**config.mk**
```make
export PLATFORM = ihp-sg13g2
export DESIGN_NAME = hi_lo_multiply_divide_unit_flat
export DESIGN_NICKNAME = d
export VERILOG_FILES = /design/src/rtl/hi_lo_multiply_divide_unit_if.sv /design/src/rtl/hi_lo_multiply_divide_unit.sv /design/src/flat_wrapper.sv
export SDC_FILE = /design/constraint.sdc
export NUM_CORES = 1
export LEC_CHECK = 0
export BUFFER_PORTS_ARGS = -buffer_cell sg13g2_buf_4
export CORE_MARGIN = 24
export CORE_UTILIZATION = 49
export CTS_CLUSTER_SIZE = 5
export DETAILED_ROUTE_END_ITERATION = 8
export GPL_TIMING_DRIVEN = 1
export PLACE_DENSITY = 0.69
export SLEW_MARGIN = 20
export SYNTH_ARGS = -nofsm -noshare
export SYNTH_HDL_FRONTEND = slang
export SYNTH_SLANG_ARGS = --single-unit
export TNS_END_PERCENT = 20
```
**constraint.sdc**
```tcl
create_clock -name clk -period 5.1 [get_ports clk]
set_input_delay 1.02 -clock clk [delete_from_list [all_inputs] [get_ports clk]]
set_output_delay 1.02 -clock clk [all_outputs]
set_load 0.05 [all_outputs]
```
**src/rtl/hi_lo_multiply_divide_unit_if.sv**
```systemverilog
`default_nettype none
// ============================================================================
// Module      : hi_lo_multiply_divide_unit_if
// Description : Execute-stage command/result bundle between the pipeline and
//               the HI/LO multiply/divide unit.
// Revision    : 1.0 - initial release
// ============================================================================
interface hi_lo_multiply_divide_unit_if;
    logic [5:0]  ALU_function;
    logic        HI_register_write;
    logic        LO_register_write;
    logic        using_HI_LO;
    logic [31:0] operand_a;
    logic [31:0] operand_b;
    logic [31:0] HI;
    logic [31:0] LO;
    logic        busy;
    logic        stall;

    modport master (
        output ALU_function, HI_register_write, LO_register_write, using_HI_LO,
               operand_a, operand_b,
        input  HI, LO, busy, stall
    );

    modport slave (
        input  ALU_function, HI_register_write, LO_register_write, using_HI_LO,
               operand_a, operand_b,
        output HI, LO, busy, stall
    );
endinterface
`default_nettype wire

```
**src/rtl/hi_lo_multiply_divide_unit.sv**
```systemverilog
`default_nettype none
// ============================================================================
// Module      : hi_lo_multiply_divide_unit
// Description : Architectural HI/LO registers with iterative MULT/MULTU/DIV/DIVU
//               (shift-add / restoring divide) and single-cycle MTHI/MTLO.
// Revision    : 1.0 - initial release
// ============================================================================
module hi_lo_multiply_divide_unit #(
    parameter int ITERATIONS = 32
) (
    input  wire logic clk,
    input  wire logic reset_n,
    hi_lo_multiply_divide_unit_if.slave bus
);

    localparam int          CNT_W       = $clog2(ITERATIONS + 1);
    localparam logic [5:0]  FUNCT_MULT  = 6'b011000;
    localparam logic [5:0]  FUNCT_MULTU = 6'b011001;
    localparam logic [5:0]  FUNCT_DIV   = 6'b011010;
    localparam logic [5:0]  FUNCT_DIVU  = 6'b011011;

    typedef enum logic [1:0] {
        ST_IDLE   = 2'd0,
        ST_RUN    = 2'd1,
        ST_FINISH = 2'd2
    } state_t;

    state_t             state_q;
    logic [CNT_W-1:0]   count_q;
    logic [31:0]        hi_q;
    logic [31:0]        lo_q;
    logic [63:0]        acc_q;
    logic [31:0]        opnd_q;
    logic [31:0]        src_a_q;
    logic               is_div_q;
    logic               neg_res_q;
    logic               neg_rem_q;
    logic               div_zero_q;

    logic               w_is_muldiv;
    logic               w_signed_op;
    logic               w_start;
    logic               w_mt_hi;
    logic               w_mt_lo;
    logic               w_busy;
    logic               w_sign_a;
    logic               w_sign_b;
    logic [31:0]        w_mag_a;
    logic [31:0]        w_mag_b;
    logic [32:0]        w_mul_sum;
    logic [63:0]        w_mul_next;
    logic [32:0]        w_div_shift;
    logic [32:0]        w_div_diff;
    logic [63:0]        w_div_next;

    assign w_is_muldiv = (bus.ALU_function == FUNCT_MULT)  || (bus.ALU_function == FUNCT_MULTU) ||
                         (bus.ALU_function == FUNCT_DIV)   || (bus.ALU_function == FUNCT_DIVU);
    assign w_signed_op = (bus.ALU_function == FUNCT_MULT)  || (bus.ALU_function == FUNCT_DIV);
    assign w_start     = bus.HI_register_write & bus.LO_register_write & w_is_muldiv;
    assign w_mt_hi     = bus.HI_register_write & ~bus.LO_register_write;
    assign w_mt_lo     = bus.LO_register_write & ~bus.HI_register_write;

    assign w_sign_a    = w_signed_op & bus.operand_a[31];
    assign w_sign_b    = w_signed_op & bus.operand_b[31];
    assign w_mag_a     = w_sign_a ? -bus.operand_a : bus.operand_a;
    assign w_mag_b     = w_sign_b ? -bus.operand_b : bus.operand_b;

    // Multiply: acc = {partial product, remaining multiplier bits}, shifted right each step.
    assign w_mul_sum   = {1'b0, acc_q[63:32]} + {1'b0, opnd_q};
    assign w_mul_next  = acc_q[0] ? {w_mul_sum, acc_q[31:1]} : {1'b0, acc_q[63:1]};

    // Divide: acc = {partial remainder, dividend/quotient bits}; borrow in bit 32 means restore.
    assign w_div_shift = acc_q[63:31];
    assign w_div_diff  = w_div_shift - {1'b0, opnd_q};
    assign w_div_next  = w_div_diff[32] ? {acc_q[62:0], 1'b0}
                                        : {w_div_diff[31:0], acc_q[30:0], 1'b1};

    assign w_busy      = (state_q != ST_IDLE);

    always_ff @(posedge clk or negedge reset_n) begin
        if (!reset_n) begin
            state_q    <= ST_IDLE;
            count_q    <= '0;
            hi_q       <= '0;
            lo_q       <= '0;
            acc_q      <= '0;
            opnd_q     <= '0;
            src_a_q    <= '0;
            is_div_q   <= 1'b0;
            neg_res_q  <= 1'b0;
            neg_rem_q  <= 1'b0;
            div_zero_q <= 1'b0;
        end else begin
            case (state_q)
                ST_IDLE: begin
                    if (w_start) begin
                        state_q    <= ST_RUN;
                        count_q    <= '0;
                        acc_q      <= {32'd0, w_mag_a};
                        opnd_q     <= w_mag_b;
                        src_a_q    <= bus.operand_a;
                        is_div_q   <= bus.ALU_function[1];
                        neg_res_q  <= w_sign_a ^ w_sign_b;
                        neg_rem_q  <= w_sign_a;
                        div_zero_q <= bus.ALU_function[1] && (bus.operand_b == 32'd0);
                    end else begin
                        if (w_mt_hi) hi_q <= bus.operand_a;
                        if (w_mt_lo) lo_q <= bus.operand_a;
                    end
                end
                ST_RUN: begin
                    acc_q   <= is_div_q ? w_div_next : w_mul_next;
                    count_q <= count_q + 1'b1;
                    if (count_q == CNT_W'(ITERATIONS - 1)) state_q <= ST_FINISH;
                end
                ST_FINISH: begin
                    state_q <= ST_IDLE;
                    if (!is_div_q) begin
                        {hi_q, lo_q} <= neg_res_q ? -acc_q : acc_q;
                    end else if (div_zero_q) begin
                        hi_q <= src_a_q;
                        lo_q <= 32'hFFFF_FFFF;
                    end else begin
                        lo_q <= neg_res_q ? -acc_q[31:0]  : acc_q[31:0];
                        hi_q <= neg_rem_q ? -acc_q[63:32] : acc_q[63:32];
                    end
                end
                default: state_q <= ST_IDLE;
            endcase
        end
    end

    assign bus.HI    = hi_q;
    assign bus.LO    = lo_q;
    assign bus.busy  = w_busy;
    assign bus.stall = w_busy & (bus.using_HI_LO | bus.HI_register_write | bus.LO_register_write);

endmodule
`default_nettype wire
```
**src/flat_wrapper.sv**
```systemverilog
// flat-port wrapper written by rule: the top's interface ports become plain ports
module hi_lo_multiply_divide_unit_flat 
#(
    parameter int ITERATIONS = 32
)
  (clk, reset_n, bus_ALU_function, bus_HI_register_write, bus_LO_register_write, bus_using_HI_LO, bus_operand_a, bus_operand_b, bus_HI, bus_LO, bus_busy, bus_stall);
  hi_lo_multiply_divide_unit_if bus_i ();
  input  wire logic clk;
  input  wire logic reset_n;
  input wire logic [$bits(bus_i.ALU_function)-1:0] bus_ALU_function;
  input wire logic [$bits(bus_i.HI_register_write)-1:0] bus_HI_register_write;
  input wire logic [$bits(bus_i.LO_register_write)-1:0] bus_LO_register_write;
  input wire logic [$bits(bus_i.using_HI_LO)-1:0] bus_using_HI_LO;
  input wire logic [$bits(bus_i.operand_a)-1:0] bus_operand_a;
  input wire logic [$bits(bus_i.operand_b)-1:0] bus_operand_b;
  output wire logic [$bits(bus_i.HI)-1:0] bus_HI;
  output wire logic [$bits(bus_i.LO)-1:0] bus_LO;
  output wire logic [$bits(bus_i.busy)-1:0] bus_busy;
  output wire logic [$bits(bus_i.stall)-1:0] bus_stall;
  assign bus_i.ALU_function = bus_ALU_function;
  assign bus_i.HI_register_write = bus_HI_register_write;
  assign bus_i.LO_register_write = bus_LO_register_write;
  assign bus_i.using_HI_LO = bus_using_HI_LO;
  assign bus_i.operand_a = bus_operand_a;
  assign bus_i.operand_b = bus_operand_b;
  assign bus_HI = bus_i.HI;
  assign bus_LO = bus_i.LO;
  assign bus_busy = bus_i.busy;
  assign bus_stall = bus_i.stall;
  hi_lo_multiply_divide_unit #(.ITERATIONS(ITERATIONS)) u_core (.clk(clk), .reset_n(reset_n), .bus(bus_i));
endmodule
```
**ihp-sg13g2_excerpts/config.mk**
```make
# Some lines of ihp-sg13g2/config.mk
# The design's config.mk overrides what is set with ?=.
export DONT_USE_CELLS += \
sg13g2_lgcp_1 \
sg13g2_sighold \
sg13g2_slgcp_1 \
sg13g2_dfrbp_2
export MIN_ROUTING_LAYER    ?= Metal2
export MAX_ROUTING_LAYER    ?= Metal5
```
**ihp-sg13g2_excerpts/tech.lef**
```lef
# Some lines of ihp-sg13g2/lef/sg13g2_tech.lef
LAYER Metal1
  TYPE ROUTING ;
  DIRECTION HORIZONTAL ;
  PITCH 0.42 ;
  WIDTH 0.16 ;
END Metal1
LAYER Metal2
  TYPE ROUTING ;
  DIRECTION VERTICAL ;
  PITCH 0.48 ;
  WIDTH 0.20 ;
END Metal2
LAYER Metal3
  TYPE ROUTING ;
  DIRECTION HORIZONTAL ;
  PITCH 0.42 ;
  WIDTH 0.20 ;
END Metal3
LAYER Metal4
  TYPE ROUTING ;
  DIRECTION VERTICAL ;
  PITCH 0.48 ;
  WIDTH 0.20 ;
END Metal4
LAYER Metal5
  TYPE ROUTING ;
  DIRECTION HORIZONTAL ;
  PITCH 0.42 ;
  WIDTH 0.20 ;
END Metal5
# Some lines of ihp-sg13g2/lef/sg13g2_stdcell.lef
SITE CoreSite
  CLASS CORE ;
  SIZE 0.48 BY 3.78 ;
END CoreSite
```
**ihp-sg13g2_excerpts/setRC.tcl**
```tcl
# Some lines of ihp-sg13g2/setRC.tcl
# kohm/um and pF/um, for estimates until the routed wires are extracted.
set_layer_rc -layer Metal2 -resistance 2.53519E-03 -capacitance 1.69121E-04
set_layer_rc -layer Metal3 -resistance 1.54329E-03 -capacitance 1.82832E-04
set_layer_rc -layer Metal4 -resistance 6.31424E-04 -capacitance 1.66454E-04
set_layer_rc -layer Metal5 -resistance 6.84051E-04 -capacitance 8.57431E-05
set_wire_rc -signal -resistance 2.07259E-03 -capacitance 1.73072E-04
set_wire_rc -clock -resistance 2.48603E-03 -capacitance 1.44812E-04
```
**ihp-sg13g2_excerpts/cells.lib**
```liberty
/* An excerpt, not the whole library; the values are those that the flow read. Cells: for some kinds
   of gate, the type with the most instances after synthesis of run 1. Some cells of the worst setup
   path after synthesis of run 1 are included. Some of that path's arcs have their delay table, in
   full. Other cells, attributes and tables are omitted. */
/* ihp-sg13g2/lib/sg13g2_stdcell_typ_1p20V_25C.lib */
library (sg13g2_stdcell_typ_1p20V_25C) {
  delay_model : table_lookup;
  capacitive_load_unit (1,pf);
  leakage_power_unit : "1pW";
  time_unit : "1ns";
  voltage_unit : "1V";
  input_threshold_pct_fall : 50;
  input_threshold_pct_rise : 50;
  nom_temperature : 25;
  nom_voltage : 1.2;
  output_threshold_pct_fall : 50;
  output_threshold_pct_rise : 50;
  slew_lower_threshold_pct_fall : 20;
  slew_lower_threshold_pct_rise : 20;
  slew_upper_threshold_pct_fall : 80;
  slew_upper_threshold_pct_rise : 80;
  operating_conditions (sg13g2_stdcell_typ_1p20V_25C) {
    process : 1;
    temperature : 25;
    voltage : 1.2;
  }
  lu_table_template (TIMING_DELAY_7x7ds1) {
    variable_1 : input_net_transition;
    variable_2 : total_output_net_capacitance;
  }
  cell (sg13g2_buf_1) {
    area : 7.2576;
    cell_leakage_power : 110.317;
    pin (X) {
      direction : "output";
      function : "A";
      max_capacitance : 0.3;
    }
    pin (A) {
      direction : "input";
      capacitance : 0.00226339;
    }
  }
  cell (sg13g2_buf_8) {
    area : 23.5872;
    pin (X) {
      direction : "output";
      function : "A";
      max_capacitance : 2.4;
      timing () {
        related_pin : "A";
        timing_sense : positive_unate;
        timing_type : combinational;
        cell_fall (TIMING_DELAY_7x7ds1) {
          index_1 ("0.0186, 0.0966, 0.174, 0.3294, 0.6408, 1.263, 2.5074");
          index_2 ("0.001, 0.1872, 0.312, 0.5184, 0.864, 1.44, 2.4");
          values ( \
            "0.0630408, 0.128584, 0.164302, 0.222447, 0.319423, 0.480942, 0.749679", \
            "0.100198, 0.166951, 0.202729, 0.260967, 0.357986, 0.519298, 0.787991", \
            "0.124937, 0.193854, 0.229647, 0.287936, 0.384826, 0.546217, 0.814808", \
            "0.160674, 0.234479, 0.270332, 0.328381, 0.425315, 0.58644, 0.855168", \
            "0.209615, 0.292884, 0.329405, 0.386781, 0.483137, 0.643491, 0.912004", \
            "0.270826, 0.368124, 0.405768, 0.465241, 0.5607, 0.720198, 0.98756", \
            "0.347584, 0.465706, 0.509064, 0.569767, 0.666411, 0.82741, 1.09411" \
          );
        }
      }
    }
    pin (A) {
      direction : "input";
      capacitance : 0.00856578;
    }
  }
  cell (sg13g2_dfrbpq_1) {
    area : 48.9888;
    cell_leakage_power : 510.516;
    pin (Q) {
      direction : "output";
      function : "IQ";
      max_capacitance : 0.3;
    }
    pin (CLK) {
      direction : "input";
      capacitance : 0.00276968;
    }
    pin (D) {
      direction : "input";
      capacitance : 0.00141962;
    }
    pin (RESET_B) {
      direction : "input";
      capacitance : 0.00508666;
    }
    ff (IQ,IQN) {
      clear : "RESET_B'";
      clocked_on : "CLK";
      next_state : "D";
    }
  }
  cell (sg13g2_nand2_1) {
    area : 7.2576;
    cell_leakage_power : 81.2456;
    pin (Y) {
      direction : "output";
      function : "!(A*B)";
      max_capacitance : 0.3;
    }
    pin (A) {
      direction : "input";
      capacitance : 0.00288593;
    }
    pin (B) {
      direction : "input";
      capacitance : 0.00297812;
    }
  }
  cell (sg13g2_nand4_1) {
    area : 10.8864;
    pin (Y) {
      direction : "output";
      function : "!(A*B*C*D)";
      max_capacitance : 0.3;
      timing () {
        related_pin : "D";
        timing_sense : negative_unate;
        timing_type : combinational;
        cell_fall (TIMING_DELAY_7x7ds1) {
          index_1 ("0.0186, 0.0966, 0.174, 0.3294, 0.6408, 1.263, 2.5074");
          index_2 ("0.001, 0.0234, 0.039, 0.0648, 0.108, 0.18, 0.3");
          values ( \
            "0.0829563, 0.26089, 0.383439, 0.585524, 0.924268, 1.4886, 2.429", \
            "0.108794, 0.289985, 0.412895, 0.615797, 0.954387, 1.51909, 2.45905", \
            "0.1265, 0.313436, 0.436884, 0.639755, 0.978807, 1.54337, 2.48389", \
            "0.15249, 0.354015, 0.480567, 0.684932, 1.02435, 1.58912, 2.53059", \
            "0.187634, 0.422377, 0.557601, 0.77073, 1.11463, 1.68012, 2.62139", \
            "0.228723, 0.531543, 0.685669, 0.918641, 1.28188, 1.86062, 2.80524", \
            "0.284925, 0.693449, 0.885356, 1.15815, 1.56272, 2.18255, 3.1595" \
          );
        }
      }
    }
    pin (A) {
      direction : "input";
      capacitance : 0.00287103;
    }
    pin (B) {
      direction : "input";
      capacitance : 0.00301034;
    }
    pin (C) {
      direction : "input";
      capacitance : 0.00302907;
    }
    pin (D) {
      direction : "input";
      capacitance : 0.00299934;
    }
  }
  cell (sg13g2_nor4_2) {
    area : 21.7728;
    pin (Y) {
      direction : "output";
      function : "!(A+B+C+D)";
      max_capacitance : 0.6;
      timing () {
        related_pin : "C";
        timing_sense : negative_unate;
        timing_type : combinational;
        cell_rise (TIMING_DELAY_7x7ds1) {
          index_1 ("0.0186, 0.0966, 0.174, 0.3294, 0.6408, 1.263, 2.5074");
          index_2 ("0.001, 0.0468, 0.078, 0.1296, 0.216, 0.36, 0.6");
          values ( \
            "0.0914896, 0.366506, 0.550948, 0.855455, 1.36546, 2.2153, 3.6316", \
            "0.115165, 0.392629, 0.577629, 0.883228, 1.39341, 2.24354, 3.6603", \
            "0.13108, 0.416917, 0.602156, 0.908036, 1.41844, 2.26848, 3.6865", \
            "0.153907, 0.466131, 0.653109, 0.959166, 1.47017, 2.32141, 3.73868", \
            "0.184139, 0.555214, 0.753106, 1.06475, 1.57717, 2.42881, 3.84633", \
            "0.230443, 0.693614, 0.92144, 1.25852, 1.78741, 2.64101, 4.05772", \
            "0.308915, 0.898428, 1.17894, 1.57503, 2.16212, 3.05847, 4.48963" \
          );
        }
      }
    }
    pin (A) {
      direction : "input";
      capacitance : 0.00575888;
    }
    pin (B) {
      direction : "input";
      capacitance : 0.00571716;
    }
    pin (C) {
      direction : "input";
      capacitance : 0.00567206;
    }
    pin (D) {
      direction : "input";
      capacitance : 0.00553397;
    }
  }
  cell (sg13g2_o21ai_1) {
    area : 9.072;
    cell_leakage_power : 126.64;
    pin (Y) {
      direction : "output";
      function : "!((A1+A2)*B1)";
      max_capacitance : 0.3;
    }
    pin (A1) {
      direction : "input";
      capacitance : 0.00337155;
    }
    pin (A2) {
      direction : "input";
      capacitance : 0.0033406;
    }
    pin (B1) {
      direction : "input";
      capacitance : 0.00320963;
    }
  }
  cell (sg13g2_xnor2_1) {
    area : 14.5152;
    cell_leakage_power : 194.767;
    pin (Y) {
      direction : "output";
      function : "!(A^B)";
      max_capacitance : 0.3;
    }
    pin (A) {
      direction : "input";
      capacitance : 0.00562179;
    }
    pin (B) {
      direction : "input";
      capacitance : 0.00508831;
    }
  }
}
```
======== Use of the excerpt's cells after synthesis of run 1 ========
instances and area
  cell type                      number  area (um^2)
  o21ai_1                        359     3256.8
  nand2_1                        325     2358.7
  buf_1                          244     1770.9
  dfrbpq_1                       204     9993.7
  xnor2_1                        192     2786.9
  nand4_1                        20      217.7
  buf_8                          9       212.3
  nor4_2                         6       130.6
  types not in the excerpt (29)  1034    10826.1
  all cells                      2393    31553.8

======== Slew, load and delay along the worst setup path after synthesis of run 1 ========
No wires, ideal clock.
launch
  path kind ............................... input to register
  input arrival ........................... 1.0200 ns
arc by arc
  cell type  arc    edges       input transition (ns)  fanout  output load (pF)  arc delay (ns)
  buf_8      A->X   fall->fall  0.0000                 4       0.0146            0.0589
  or4_1      A->X   fall->fall  0.0205                 1       0.0036            0.1968
  buf_4      A->X   fall->fall  0.0438                 3       0.0107            0.0813
  nor4_2     D->Y   fall->rise  0.0243                 3       0.0092            0.1138
  nand4_1    D->Y   rise->fall  0.1380                 3       0.0101            0.1928
  nor4_2     D->Y   fall->rise  0.1497                 2       0.0087            0.1468
  nand2b_2   B->Y   rise->fall  0.1481                 4       0.0111            0.0868
  or4_1      D->X   fall->fall  0.0664                 2       0.0051            0.1725
  or2_2      B->X   fall->fall  0.0488                 1       0.0084            0.1402
  buf_8      A->X   fall->fall  0.0414                 4       0.0140            0.0785
  nor4_2     C->Y   fall->rise  0.0217                 2       0.0087            0.1387
  nand2b_2   B->Y   rise->fall  0.1363                 2       0.0051            0.0665
  or2_2      B->X   fall->fall  0.0483                 1       0.0084            0.1400
  buf_8      A->X   fall->fall  0.0414                 4       0.0111            0.0775
  or4_1      D->X   fall->fall  0.0206                 1       0.0036            0.1512
  buf_4      A->X   fall->fall  0.0438                 3       0.0114            0.0818
  o21ai_1    A2->Y  fall->rise  0.0248                 1       0.0052            0.0906
  xor2_1     B->X   rise->rise  0.0885                 1       0.0035            0.1176
  o21ai_1    A2->Y  rise->fall  0.0574                 1       0.0014            0.0528
end of the path
  arrival ................................. 3.2054 ns
  required time ........................... 4.9736 ns
  setup slack ............................. 1.7682 ns

==> results of run 1 <==
-- worst min-delay path by stage --
stage                             from                 end  slack, ns  cells past startpoint
floorplan           u_core.src_a_q[14]  u_core.src_a_q[14]       0.26                      2
global placement     u_core.opnd_q[16]   u_core.opnd_q[16]       0.29                      2
detailed placement   u_core.src_a_q[7]   u_core.src_a_q[7]       0.28                      2
CTS                 u_core.src_a_q[14]  u_core.src_a_q[14]       0.29                      2
global route         u_core.count_q[5]   u_core.state_q[1]       0.31                      1
finish               u_core.src_a_q[9]   u_core.src_a_q[9]       0.29                      2
-- logic make-up (layout without fill, tap and decap cells) --
kind of cell / Yosys count / in the layout / share of synthesized area, %
xor gates and xnor gates: 270 / 270 / 12.4
AOI/OAI and AO/OA: 594 / 594 / 18.2
buffers and inverters: 382 / 496 / 9.90
DFF: 204 / 204 / 31.7
muxes: 68 / 68 / 3.91
and+or+nand+nor: 875 / 875 / 23.9
-- cell usage in the layout, fill, tap and decap left out, drive strengths merged, types with 18 or more instances in the layout --
cell    count
dfrbpq    204
a21oi     127
a221oi     30
inv        51
and2       50
a22oi      60
mux2       68
buf       445
o21ai     359
nand2b     71
xnor2     192
nor2b      55
or2        42
a21o       18
xor2       78
nand4      20
nor2      136
nor3       44
nand3      61
nor4       21
nand2     329
-- power by group through the flow --
| stage | Clock [mW] | Sequential (mW) | Combinational (mW) |
|---|---|---|---|
| 3_3_place_gp | 0 | 3.27 | 3.68 |
| 6_report | 2.11 | 3.27 | 3.80 |
| 3_5_place_dp | 0 | 3.28 | 3.76 |
| 2_1_floorplan | 0 | 3.30 | 2.89 |
| 5_1_grt | 2.18 | 3.33 | 4.17 |
| 4_1_cts | 2.11 | 3.27 | 3.78 |
-- per-layer routing --
metal	vias to the layer above	wire length, um	share of wire [%]
Metal1	8344	-	-
Metal4	8	3260	4.7
Metal5	-	38	0.054
Metal2	7378	35100	50
Metal3	542	31500	45
-- registers in the layout, indices dropped and copies added (netlist names) --
register,count
u_core.is_div_q,1
u_core.neg_res_q,1
u_core.state_q,2
u_core.div_zero_q,1
u_core.bus.HI,32
u_core.src_a_q,32
u_core.acc_q,64
u_core.opnd_q,32
u_core.bus.LO,32
u_core.neg_rem_q,1
u_core.count_q,6
-- tightest hold or removal path: stages (launching register included) --
cell	delay, ns
dfrbpq_1	0.18
nand2_1	0.04
o21ai_1	0.04
-- per-stage QoR --
step / total power [mW] / hold slack [ns] / cell area, um^2
finish: 9.18 / 0.292 / 34900
global route: 9.67 / 0.312 / 34900
CTS: 9.15 / 0.295 / 34900
detailed placement: 7.04 / 0.285 / 32500
global placement: 6.95 / 0.287 / 32500
floorplan: 6.19 / 0.260 / 31600
-- final cells by class --
class / instances / area (um^2)
fill: 3575 / 28300
multi-input combinational: 1807 / 18400
sequential: 204 / 9990
timing repair buffer: 388 / 3830
clock buffer: 57 / 2390
inverter: 50 / 272
clock inverter: 1 / 5.44
==> run_results.csv, run 1 <==
group,metric,value,unit
power_and_ir_drop,power.density,263,mW/mm^2
synthesis,seq_area_frac_synth,31.7,%
critical_path,critPathMaxFanout,8,
power_and_ir_drop,share_comb_of_total_power,41.5,%
synthesis,synthFlopType,"dfrbpq_1",
drt,drt_iter0_drc,1066,
placement,dp_slack,1.62,ns
critical_path,cp.required,5.30,ns
clock_network,cts_resized,0,
synthesis,syn_area,0.0316,mm^2
critical_path,crit_path_end,"u_core.acc_q[35]",
power_and_ir_drop,p_sw_share,34.9,%
flow_run,maxCapViolCount,0,
synthesis,yosys_warnings,1,
timing,fin_crit,3.21,ns
critical_path,endpoint_kind,"register",
synthesis,synth_most_common_cell,"o21ai_1",
drt,wl_per_cell,27.9,um
drt,drt-total-wl,69900,um
critical_path,crit_top_cell,"buf_1",
critical_path,path_depth,17,
clock_network,cts_buffers,50,
timing,drv_slew,0,
worst_hold_path,worstHoldPathType,"reg -> reg",
timing,hold_violations,0,
clock_network,clock-root-buffer,"buf_8",
critical_path,setup.worst_path.start,"u_core.opnd_q[12]",
cells_and_area,finalCoreUtilization,55.2,%
timing,fin_skew,0.0224,ns
cells_and_area,syn_to_final_growth,10.7,%
global_routing,grt_max_degree,9,
clock_network,cts_tree,"done",
critical_path,worst-path-buf-inv,3,
critical_path,start_kind,"register",
critical_path,r2r_slack,1.89,ns
clock_network,cts_sinks,204,
critical_path,timing.rr.start,"u_core.opnd_q[12]",
floorplan,io_pins,141,
global_routing,grt_pass1_wl,107000,um
timing,setup_ws,1.89,ns
global_routing,antenna_found_initial,0,
global_routing,grt_pass1_vias,15700,
global_routing,grt_overflow_total,0,
placement,portBuffers,140,
critical_path,crit_family,"simple AND/OR/NAND/NOR gates",
synthesis,syn_area_per_cell,13.2,um^2
critical_path,reg2regPathDepth,17,
power_and_ir_drop,leakage,1980,nW
synthesis,synth.top_cell.area_share,31.7,%
drt,detail_route.vias_per_cell,6.49,
synthesis,yosysTopAreaCell,"dfrbpq_1",
drt,vias,16300,
power_and_ir_drop,p_seq_share,35.6,%
power_and_ir_drop,p_sw,3.21,mW
placement,dp_cells,2449,
floorplan,num_rows,66,
drt,first_pass_iters,5,
global_routing,top_usage_layer,"Metal2",
timing,setup_violations,0,
global_routing,grt_use_metal4,0.0378,%
critical_path,cp_cell_sequence,"buf_1, nand2b_1, a221oi_1, or3_1, nor4_1, nand3_1, nand2_2, o21ai_1, a221oi_1, or4_1, and4_1, buf_1, buf_1, nor2_1, xnor2_1, mux2_1, o21ai_1",
clock_network,ctsHoldBuffers,0,
clock_network,clock_latency,0.33,ns
drt,remaining_drc_errors,0,
timing,post-route-period-util,62.9,%
critical_path,crit_arrival,3.41,ns
floorplan,die_w,302,um
timing,drv_fanout,0,
global_routing,globalRouteTotalUtil,9.87,%
outcome,outcome,"complete, no violations",
synthesis,syn_inst,2393,
power_and_ir_drop,ir_worst_vdd,15000,uV
cells_and_area,antenna_cells,0,
cells_and_area,nets,2576,
synthesis,syn_nets,2468,
timing,tightest_slew,0.685,ns
power_and_ir_drop,p_int,5.97,mW
clock_network,h-tree-depth,3,
synthesis,ys_ff_latch,204,
placement,gp_congestion,0.500,
floorplan,initial_utilization,49.9,%
timing,rsz0062_at_grt,"no",
cells_and_area,final_cells,2507,
critical_path,r2r-end,"u_core.acc_q[35]",
timing,finalSetupTns,0,ns
synthesis,synthTopCellsByArea,"dfrbpq_1, o21ai_1, xnor2_1",
global_routing,use_metal2,24.2,%
timing,maxSlewHeadroom,72.7,%
global_routing,grt.metal3_usage,16.0,%
floorplan,taps,0,
drt,antenna_left,0,
floorplan,die-area,0.0911,mm^2
critical_path,crit_type,"reg -> reg",
placement,dp_hpwl,56400,um
critical_path,slowest_stage,"a221oi_1",
floorplan,die_h,302,um
power_and_ir_drop,p_clk_share,23.0,%
synthesis,synth.distinct_cells,37,
cells_and_area,drive_gt1_share,9.09,%
clock_network,clk_pin_slew,0.02,ns
timing,fmax,312,MHz
floorplan,core-area,0.0632,mm^2
clock_network,cts_setup_buffers,0,
clock_network,cts.path.max_buffers,3,
synthesis,ys_top_cells_by_count,"o21ai_1, nand2_1, buf_1",
critical_path,max_stage_delay,0.40,ns
No activity file was read; power rests on OpenSTA's default activity.
==> run 2: changes to the inputs <==
--- a/config.mk
+++ b/config.mk
@@ -11,7 +11,7 @@
 export CTS_CLUSTER_SIZE = 5
 export DETAILED_ROUTE_END_ITERATION = 8
 export GPL_TIMING_DRIVEN = 1
-export PLACE_DENSITY = 0.69
+export PLACE_DENSITY = 0.72
 export SLEW_MARGIN = 20
 export SYNTH_ARGS = -nofsm -noshare
 export SYNTH_HDL_FRONTEND = slang
==> constraint.sdc (replaced) <==
create_clock -name clk -period 2.6 [get_ports clk]
set_input_delay 0.52 -clock clk [delete_from_list [all_inputs] [get_ports clk]]
set_output_delay 0.52 -clock clk [all_outputs]
set_load 0.05 [all_outputs]
==> run_results.csv, run 2 (synthesis results as in run 1) <==
group,metric,value,unit
timing,fin_skew,0.0124,ns
floorplan,core-area,0.0632,mm^2
floorplan,taps,0,
placement,gp_congestion,0.501,
flow_run,maxCapViolCount,0,
clock_network,cts_buffers,50,
clock_network,cts.path.max_buffers,3,
outcome,outcome,"finished with violations",
cells_and_area,nFillCells,3420,
drt,wl_metal3,32400,um
timing,maxSlewHeadroom,76.1,%
global_routing,grt_pass1_wl,112000,um
floorplan,die_h,302,um
worst_hold_path,worstHoldPathType,"reg -> reg",
critical_path,r2r_slack,-0.08,ns
floorplan,initial_utilization,49.9,%
timing,fin_crit,2.68,ns
critical_path,start_kind,"register",
drt,first_pass_iters,4,
drt,remaining_drc_errors,0,
cells_and_area,final_cell_mix,"buf_1, o21ai_1, nand2_1",
cells_and_area,antenna_cells,0,
clock_network,clock-root-buffer,"buf_8",
timing,hold_violations,0,
global_routing,antenna_found_initial,0,
global_routing,grt_max_degree,9,
power_and_ir_drop,power.density,510,mW/mm^2
drt,antenna_left,0,
clock_network,clk_pin_slew,0.02,ns
drt,vias,17100,
power_and_ir_drop,leakage,1930,nW
cells_and_area,largest_reg_flops,64,
floorplan,die_w,302,um
clock_network,cts_tree,"done",
timing,setup_ws,-0.0818,ns
placement,portBuffers,140,
drt,wl_metal4,3690,um
critical_path,endpoint_kind,"register",
critical_path,r2r-end,"u_core.bus.HI[9]",
cells_and_area,multi_input_area,0.0186,mm^2
cells_and_area,nets,2732,
cells_and_area,syn_to_final_growth,15.1,%
timing,rsz0062_at_grt,"yes",
timing,drv_fanout,0,
drt,highest_layer,"Metal5",
drt,detail_route.vias_per_cell,6.40,
timing,setup_violations,2,
drt,wl_metal2,36700,um
floorplan,num_rows,66,
timing,tightest_slew,0.599,ns
global_routing,grt_overflow_total,0,
critical_path,crit_type,"reg -> reg",
worst_hold_path,min-delay-start,"u_core.opnd_q[24]",
drt,drt_iter0_drc,1146,
critical_path,timing.rr.start,"u_core.acc_q[1]",
critical_path,crit_arrival,2.87,ns
timing,fmax,373,MHz
cells_and_area,regMostFlops,"u_core.acc_q",
cells_and_area,regArea,0.0100,mm^2
clock_network,h-tree-depth,3,
clock_network,cts_sinks,204,
global_routing,globalRouteTotalUtil,10.3,%
worst_hold_path,holdPathStages,2,
global_routing,grt_pass1_vias,16400,
critical_path,reg2regPathDepth,15,
outcome,violations,"setup timing",
timing,finalSetupTns,-0.0878,ns
cells_and_area,drive_gt1_share,10.7,%
power_and_ir_drop,total_power,18.5,mW
critical_path,cp.required,2.79,ns
floorplan,io_pins,141,
cells_and_area,final_common_cell,"buf_1",
timing,drv_slew,0,
worst_hold_path,min_to,"u_core.opnd_q[24]",
floorplan,die-area,0.0911,mm^2
clock_network,ctsHoldBuffers,0,
placement,dp_hpwl,58800,um
timing,post-route-period-util,103,%
clock_network,clock_latency,0.32,ns
critical_path,critPathMaxFanout,5,
drt,drt-total-wl,72900,um
drt,wl_per_cell,27.4,um
power_and_ir_drop,ir_worst_vdd,29600,uV
run 2: changes by cell type in the layout (fill, tap and decap cells not counted), sizes merged:
cell	delta
buf	+156
run 2: area by class of cell:
cell class	instances	area share (%)
Clock inverter	1	0.0150
Inverter	50	0.749
Multi-Input combinational cell	1807	51.1
Sequential cell	204	27.6
Timing Repair Buffer	544	14.0
Clock buffer	57	6.58
run 2: power by group:
group	internal, mW	switching [mW]
registers	5.67	0.713
logic	3.46	4.58
clock network	2.91	1.19
run 2: timing repair:
item,4_1_cts,5_1_grt
setup endpoints to repair,28,63
setup buffers,15,29
pin swaps,8,36
gates resized for setup,4,34
run 2: routing by layer:
metal   up-vias  GRT usage (%)
Metal1     8677              -
Metal2     7748           25.2
Metal3      612           16.5
Metal4       14          0.345
Metal5        -              0
run 2: how the worst max path moves through the flow:
stage                     startpoint                end  slack (ns)  cells after the start
floorplan           bus_operand_b[1]  u_core.opnd_q[30]       -0.21                     19
global placement    bus_operand_b[0]  u_core.opnd_q[29]       -0.13                     16
detailed placement  bus_operand_b[0]  u_core.opnd_q[30]       -0.14                     15
CTS                  u_core.acc_q[3]   u_core.bus.HI[9]       -0.03                     15
global route         u_core.acc_q[1]   u_core.bus.HI[9]       -0.17                     15
finish               u_core.acc_q[1]   u_core.bus.HI[9]       -0.08                     15
run 2: worst max-delay path, stage by stage (launching register included):
cell,delay (ns)
dfrbpq_1,0.17
or4_1,0.26
or3_1,0.20
or4_1,0.23
nor3_2,0.13
nand2b_2,0.09
or4_1,0.18
or4_1,0.23
nor3_2,0.21
nor2b_2,0.18
buf_2,0.13
nand2_2,0.10
nand2_1,0.07
xnor2_1,0.07
o21ai_1,0.22
o21ai_1,0.09
run 2: metrics by stage:
step	util, %	hold slack, ns	std cells	area, um^2	setup slack (ns)
3_3_place_gp	52.9	0.272	2562	33400	-0.132
3_5_place_dp	52.9	0.277	2562	33400	-0.139
4_1_cts	56.9	0.283	2635	36000	-0.0258
2_1_floorplan	-	0.260	2393	31600	-0.211
5_1_grt	57.4	0.313	2663	36300	-0.172
6_report	57.4	0.282	2663	36300	-0.0818
==> run 3: changes to the inputs <==
--- a/config.mk
+++ b/config.mk
@@ -11,7 +11,7 @@
 export CTS_CLUSTER_SIZE = 5
 export DETAILED_ROUTE_END_ITERATION = 8
 export GPL_TIMING_DRIVEN = 1
-export PLACE_DENSITY = 0.72
+export PLACE_DENSITY = 0.69
 export SLEW_MARGIN = 20
 export SYNTH_ARGS = -nofsm -noshare
 export SYNTH_HDL_FRONTEND = slang
==> constraint.sdc (replaced) <==
create_clock -name clk -period 2.5 [get_ports clk]
set_input_delay 0.5 -clock clk [delete_from_list [all_inputs] [get_ports clk]]
set_output_delay 0.5 -clock clk [all_outputs]
set_load 0.05 [all_outputs]
==> run_results.csv, run 3 (synthesis results as in run 1) <==
group,metric,value,unit
worst_hold_path,min-delay-start,"u_core.opnd_q[27]",
floorplan,die_h,302,um
drt,remaining_drc_errors,0,
cells_and_area,nFillCells,3458,
critical_path,cp_cell_sequence,"nand2b_1, nand2_1, a221oi_1, buf_2, o21ai_1, nand3_1, buf_2, nand2_2, o21ai_1, a221oi_1, buf_2, or4_1, and4_1, buf_8, buf_2, nor4_2, xnor2_1, mux2_1, o21ai_1",
clock_network,clock-root-buffer,"buf_8",
critical_path,endpoint_kind,"register",
placement,dp_slack,-0.264,ns
outcome,outcome,"finished with violations",
clock_network,cts_buffers,50,
floorplan,core-area,0.0632,mm^2
drt,drt_iter0_drc,1049,
timing,fin_skew,0.0206,ns
drt,vias,16900,
placement,dp_hpwl,59400,um
timing,fin_crit,2.50,ns
cells_and_area,final_cells,2682,
global_routing,globalRouteTotalUtil,10.3,%
cells_and_area,final_cell_mix,"buf_1, o21ai_1, nand2_1",
global_routing,grt_max_degree,9,
clock_network,cts_tree,"done",
cells_and_area,regMostFlops,"u_core.acc_q",
drt,wl_metal4,3960,um
critical_path,crit_arrival,2.69,ns
flow_run,maxCapViolCount,0,
placement,dp_cells,2607,
floorplan,die_w,302,um
placement,portBuffers,140,
cells_and_area,final_common_cell,"buf_1",
timing,finalSetupTns,-0.00293,ns
timing,setup_ws,-0.00293,ns
floorplan,die-area,0.0911,mm^2
critical_path,setup.worst_path.start,"u_core.acc_q[31]",
timing,drv_slew,0,
drt,drt-total-wl,73000,um
drt,first_pass_iters,5,
floorplan,taps,0,
critical_path,crit_type,"reg -> reg",
global_routing,grt_overflow_total,0,
drt,antenna_left,0,
timing,maxSlewHeadroom,74.3,%
critical_path,cp.required,2.69,ns
global_routing,grt_pass1_vias,16500,
floorplan,num_rows,66,
critical_path,slowest_stage,"dfrbpq_2",
clock_network,clock_latency,0.33,ns
critical_path,crit_top_cell,"buf_2",
placement,gp_congestion,0.501,
cells_and_area,antenna_cells,0,
drt,wl_metal2,36800,um
critical_path,timing.rr.start,"u_core.acc_q[31]",
cells_and_area,nets,2751,
power_and_ir_drop,total_power,19.4,mW
global_routing,grt_pass1_wl,112000,um
outcome,violations,"setup timing",
floorplan,io_pins,141,
cells_and_area,finalCoreUtilization,57.8,%
clock_network,ctsHoldBuffers,0,
cells_and_area,largest_reg_flops,64,
critical_path,critPathMaxFanout,6,
critical_path,max_stage_delay,0.23,ns
timing,tightest_slew,0.644,ns
timing,hold_violations,0,
cells_and_area,syn_to_final_growth,15.8,%
power_and_ir_drop,power.density,531,mW/mm^2
timing,drv_fanout,0,
clock_network,h-tree-depth,3,
critical_path,start_kind,"register",
timing,post-route-period-util,100,%
clock_network,cts_sinks,204,
timing,fmax,400,MHz
timing,rsz0062_at_grt,"yes",
drt,wl_per_cell,27.2,um
global_routing,antenna_found_initial,0,
cells_and_area,drive_gt1_share,10.9,%
drt,detail_route.vias_per_cell,6.28,
clock_network,cts.path.max_buffers,3,
worst_hold_path,worstHoldPathType,"reg -> reg",
floorplan,initial_utilization,49.9,%
power_and_ir_drop,ir_worst_vdd,16800,uV
drt,wl_metal3,32200,um
clock_network,clk_pin_slew,0.02,ns
timing,setup_violations,1,
power_and_ir_drop,leakage,1910,nW
run 3: worst paths after layout:
path / to / slack [ns] / cells after the start
min in group asynchronous: u_core.opnd_q[0] / 0.56 / 2
setup reg to reg: u_core.acc_q[60] / -0.003 / 19
hold / removal: u_core.opnd_q[27] / 0.28 / 2
max in group asynchronous: u_core.bus.HI[26] / 1.35 / 4
hold reg to reg: u_core.opnd_q[27] / 0.28 / 2
setup / recovery: u_core.acc_q[60] / -0.003 / 19
run 3: what timing repair did:
action,in CTS,in global routing
resized for setup,10,18
setup buffers,9,11
endpoints found under the setup margin,31,57
endpoints found under the hold margin,0,0
pin swaps,10,21
run 3: metrics by stage:
stage          instance area, um^2  hold WS (ns)
5_1_grt                      36600         0.310
3_3_place_gp                 33900         0.274
2_1_floorplan                31600         0.260
4_1_cts                      36400         0.285
3_5_place_dp                 33900         0.279
6_report                     36600         0.282
run 3: worst max-delay path, delay by kind of cell (launching register included):
kind            cells  cell delay (ns)
mux                 1             0.13
flops               1             0.23
compound gates      5             0.62
buf+inv             5             0.54
xor+xnor            1             0.09
simple gates        7             0.76
run 3: area by class of cell:
class,instances,area [um^2],share of cell area [%]
multi-input combinational,1807,18500,50.7
sequential,204,10000,27.4
timing repair buffer,563,5360,14.7
clock buffer,57,2390,6.54
inverter,50,272,0.745
clock inverter,1,5.44,0.0149
run 3: report_power, final:
part	total, mW	internal [mW]	switching (mW)
Clock	4.27	3.03	1.24
Sequential	6.62	5.89	0.728
Combinational	8.51	3.74	4.77
run 3: routing by layer:
| metal | track usage [%] | vias up | part of all wire [%] |
|---|---|---|---|
| Metal2 | 25.0 | 7609 | 50 |
| Metal3 | 16.5 | 540 | 44 |
| Metal4 | 0.595 | 6 | 5.4 |
| Metal5 | 0 | - | 0.066 |
| Metal1 | - | 8695 | - |
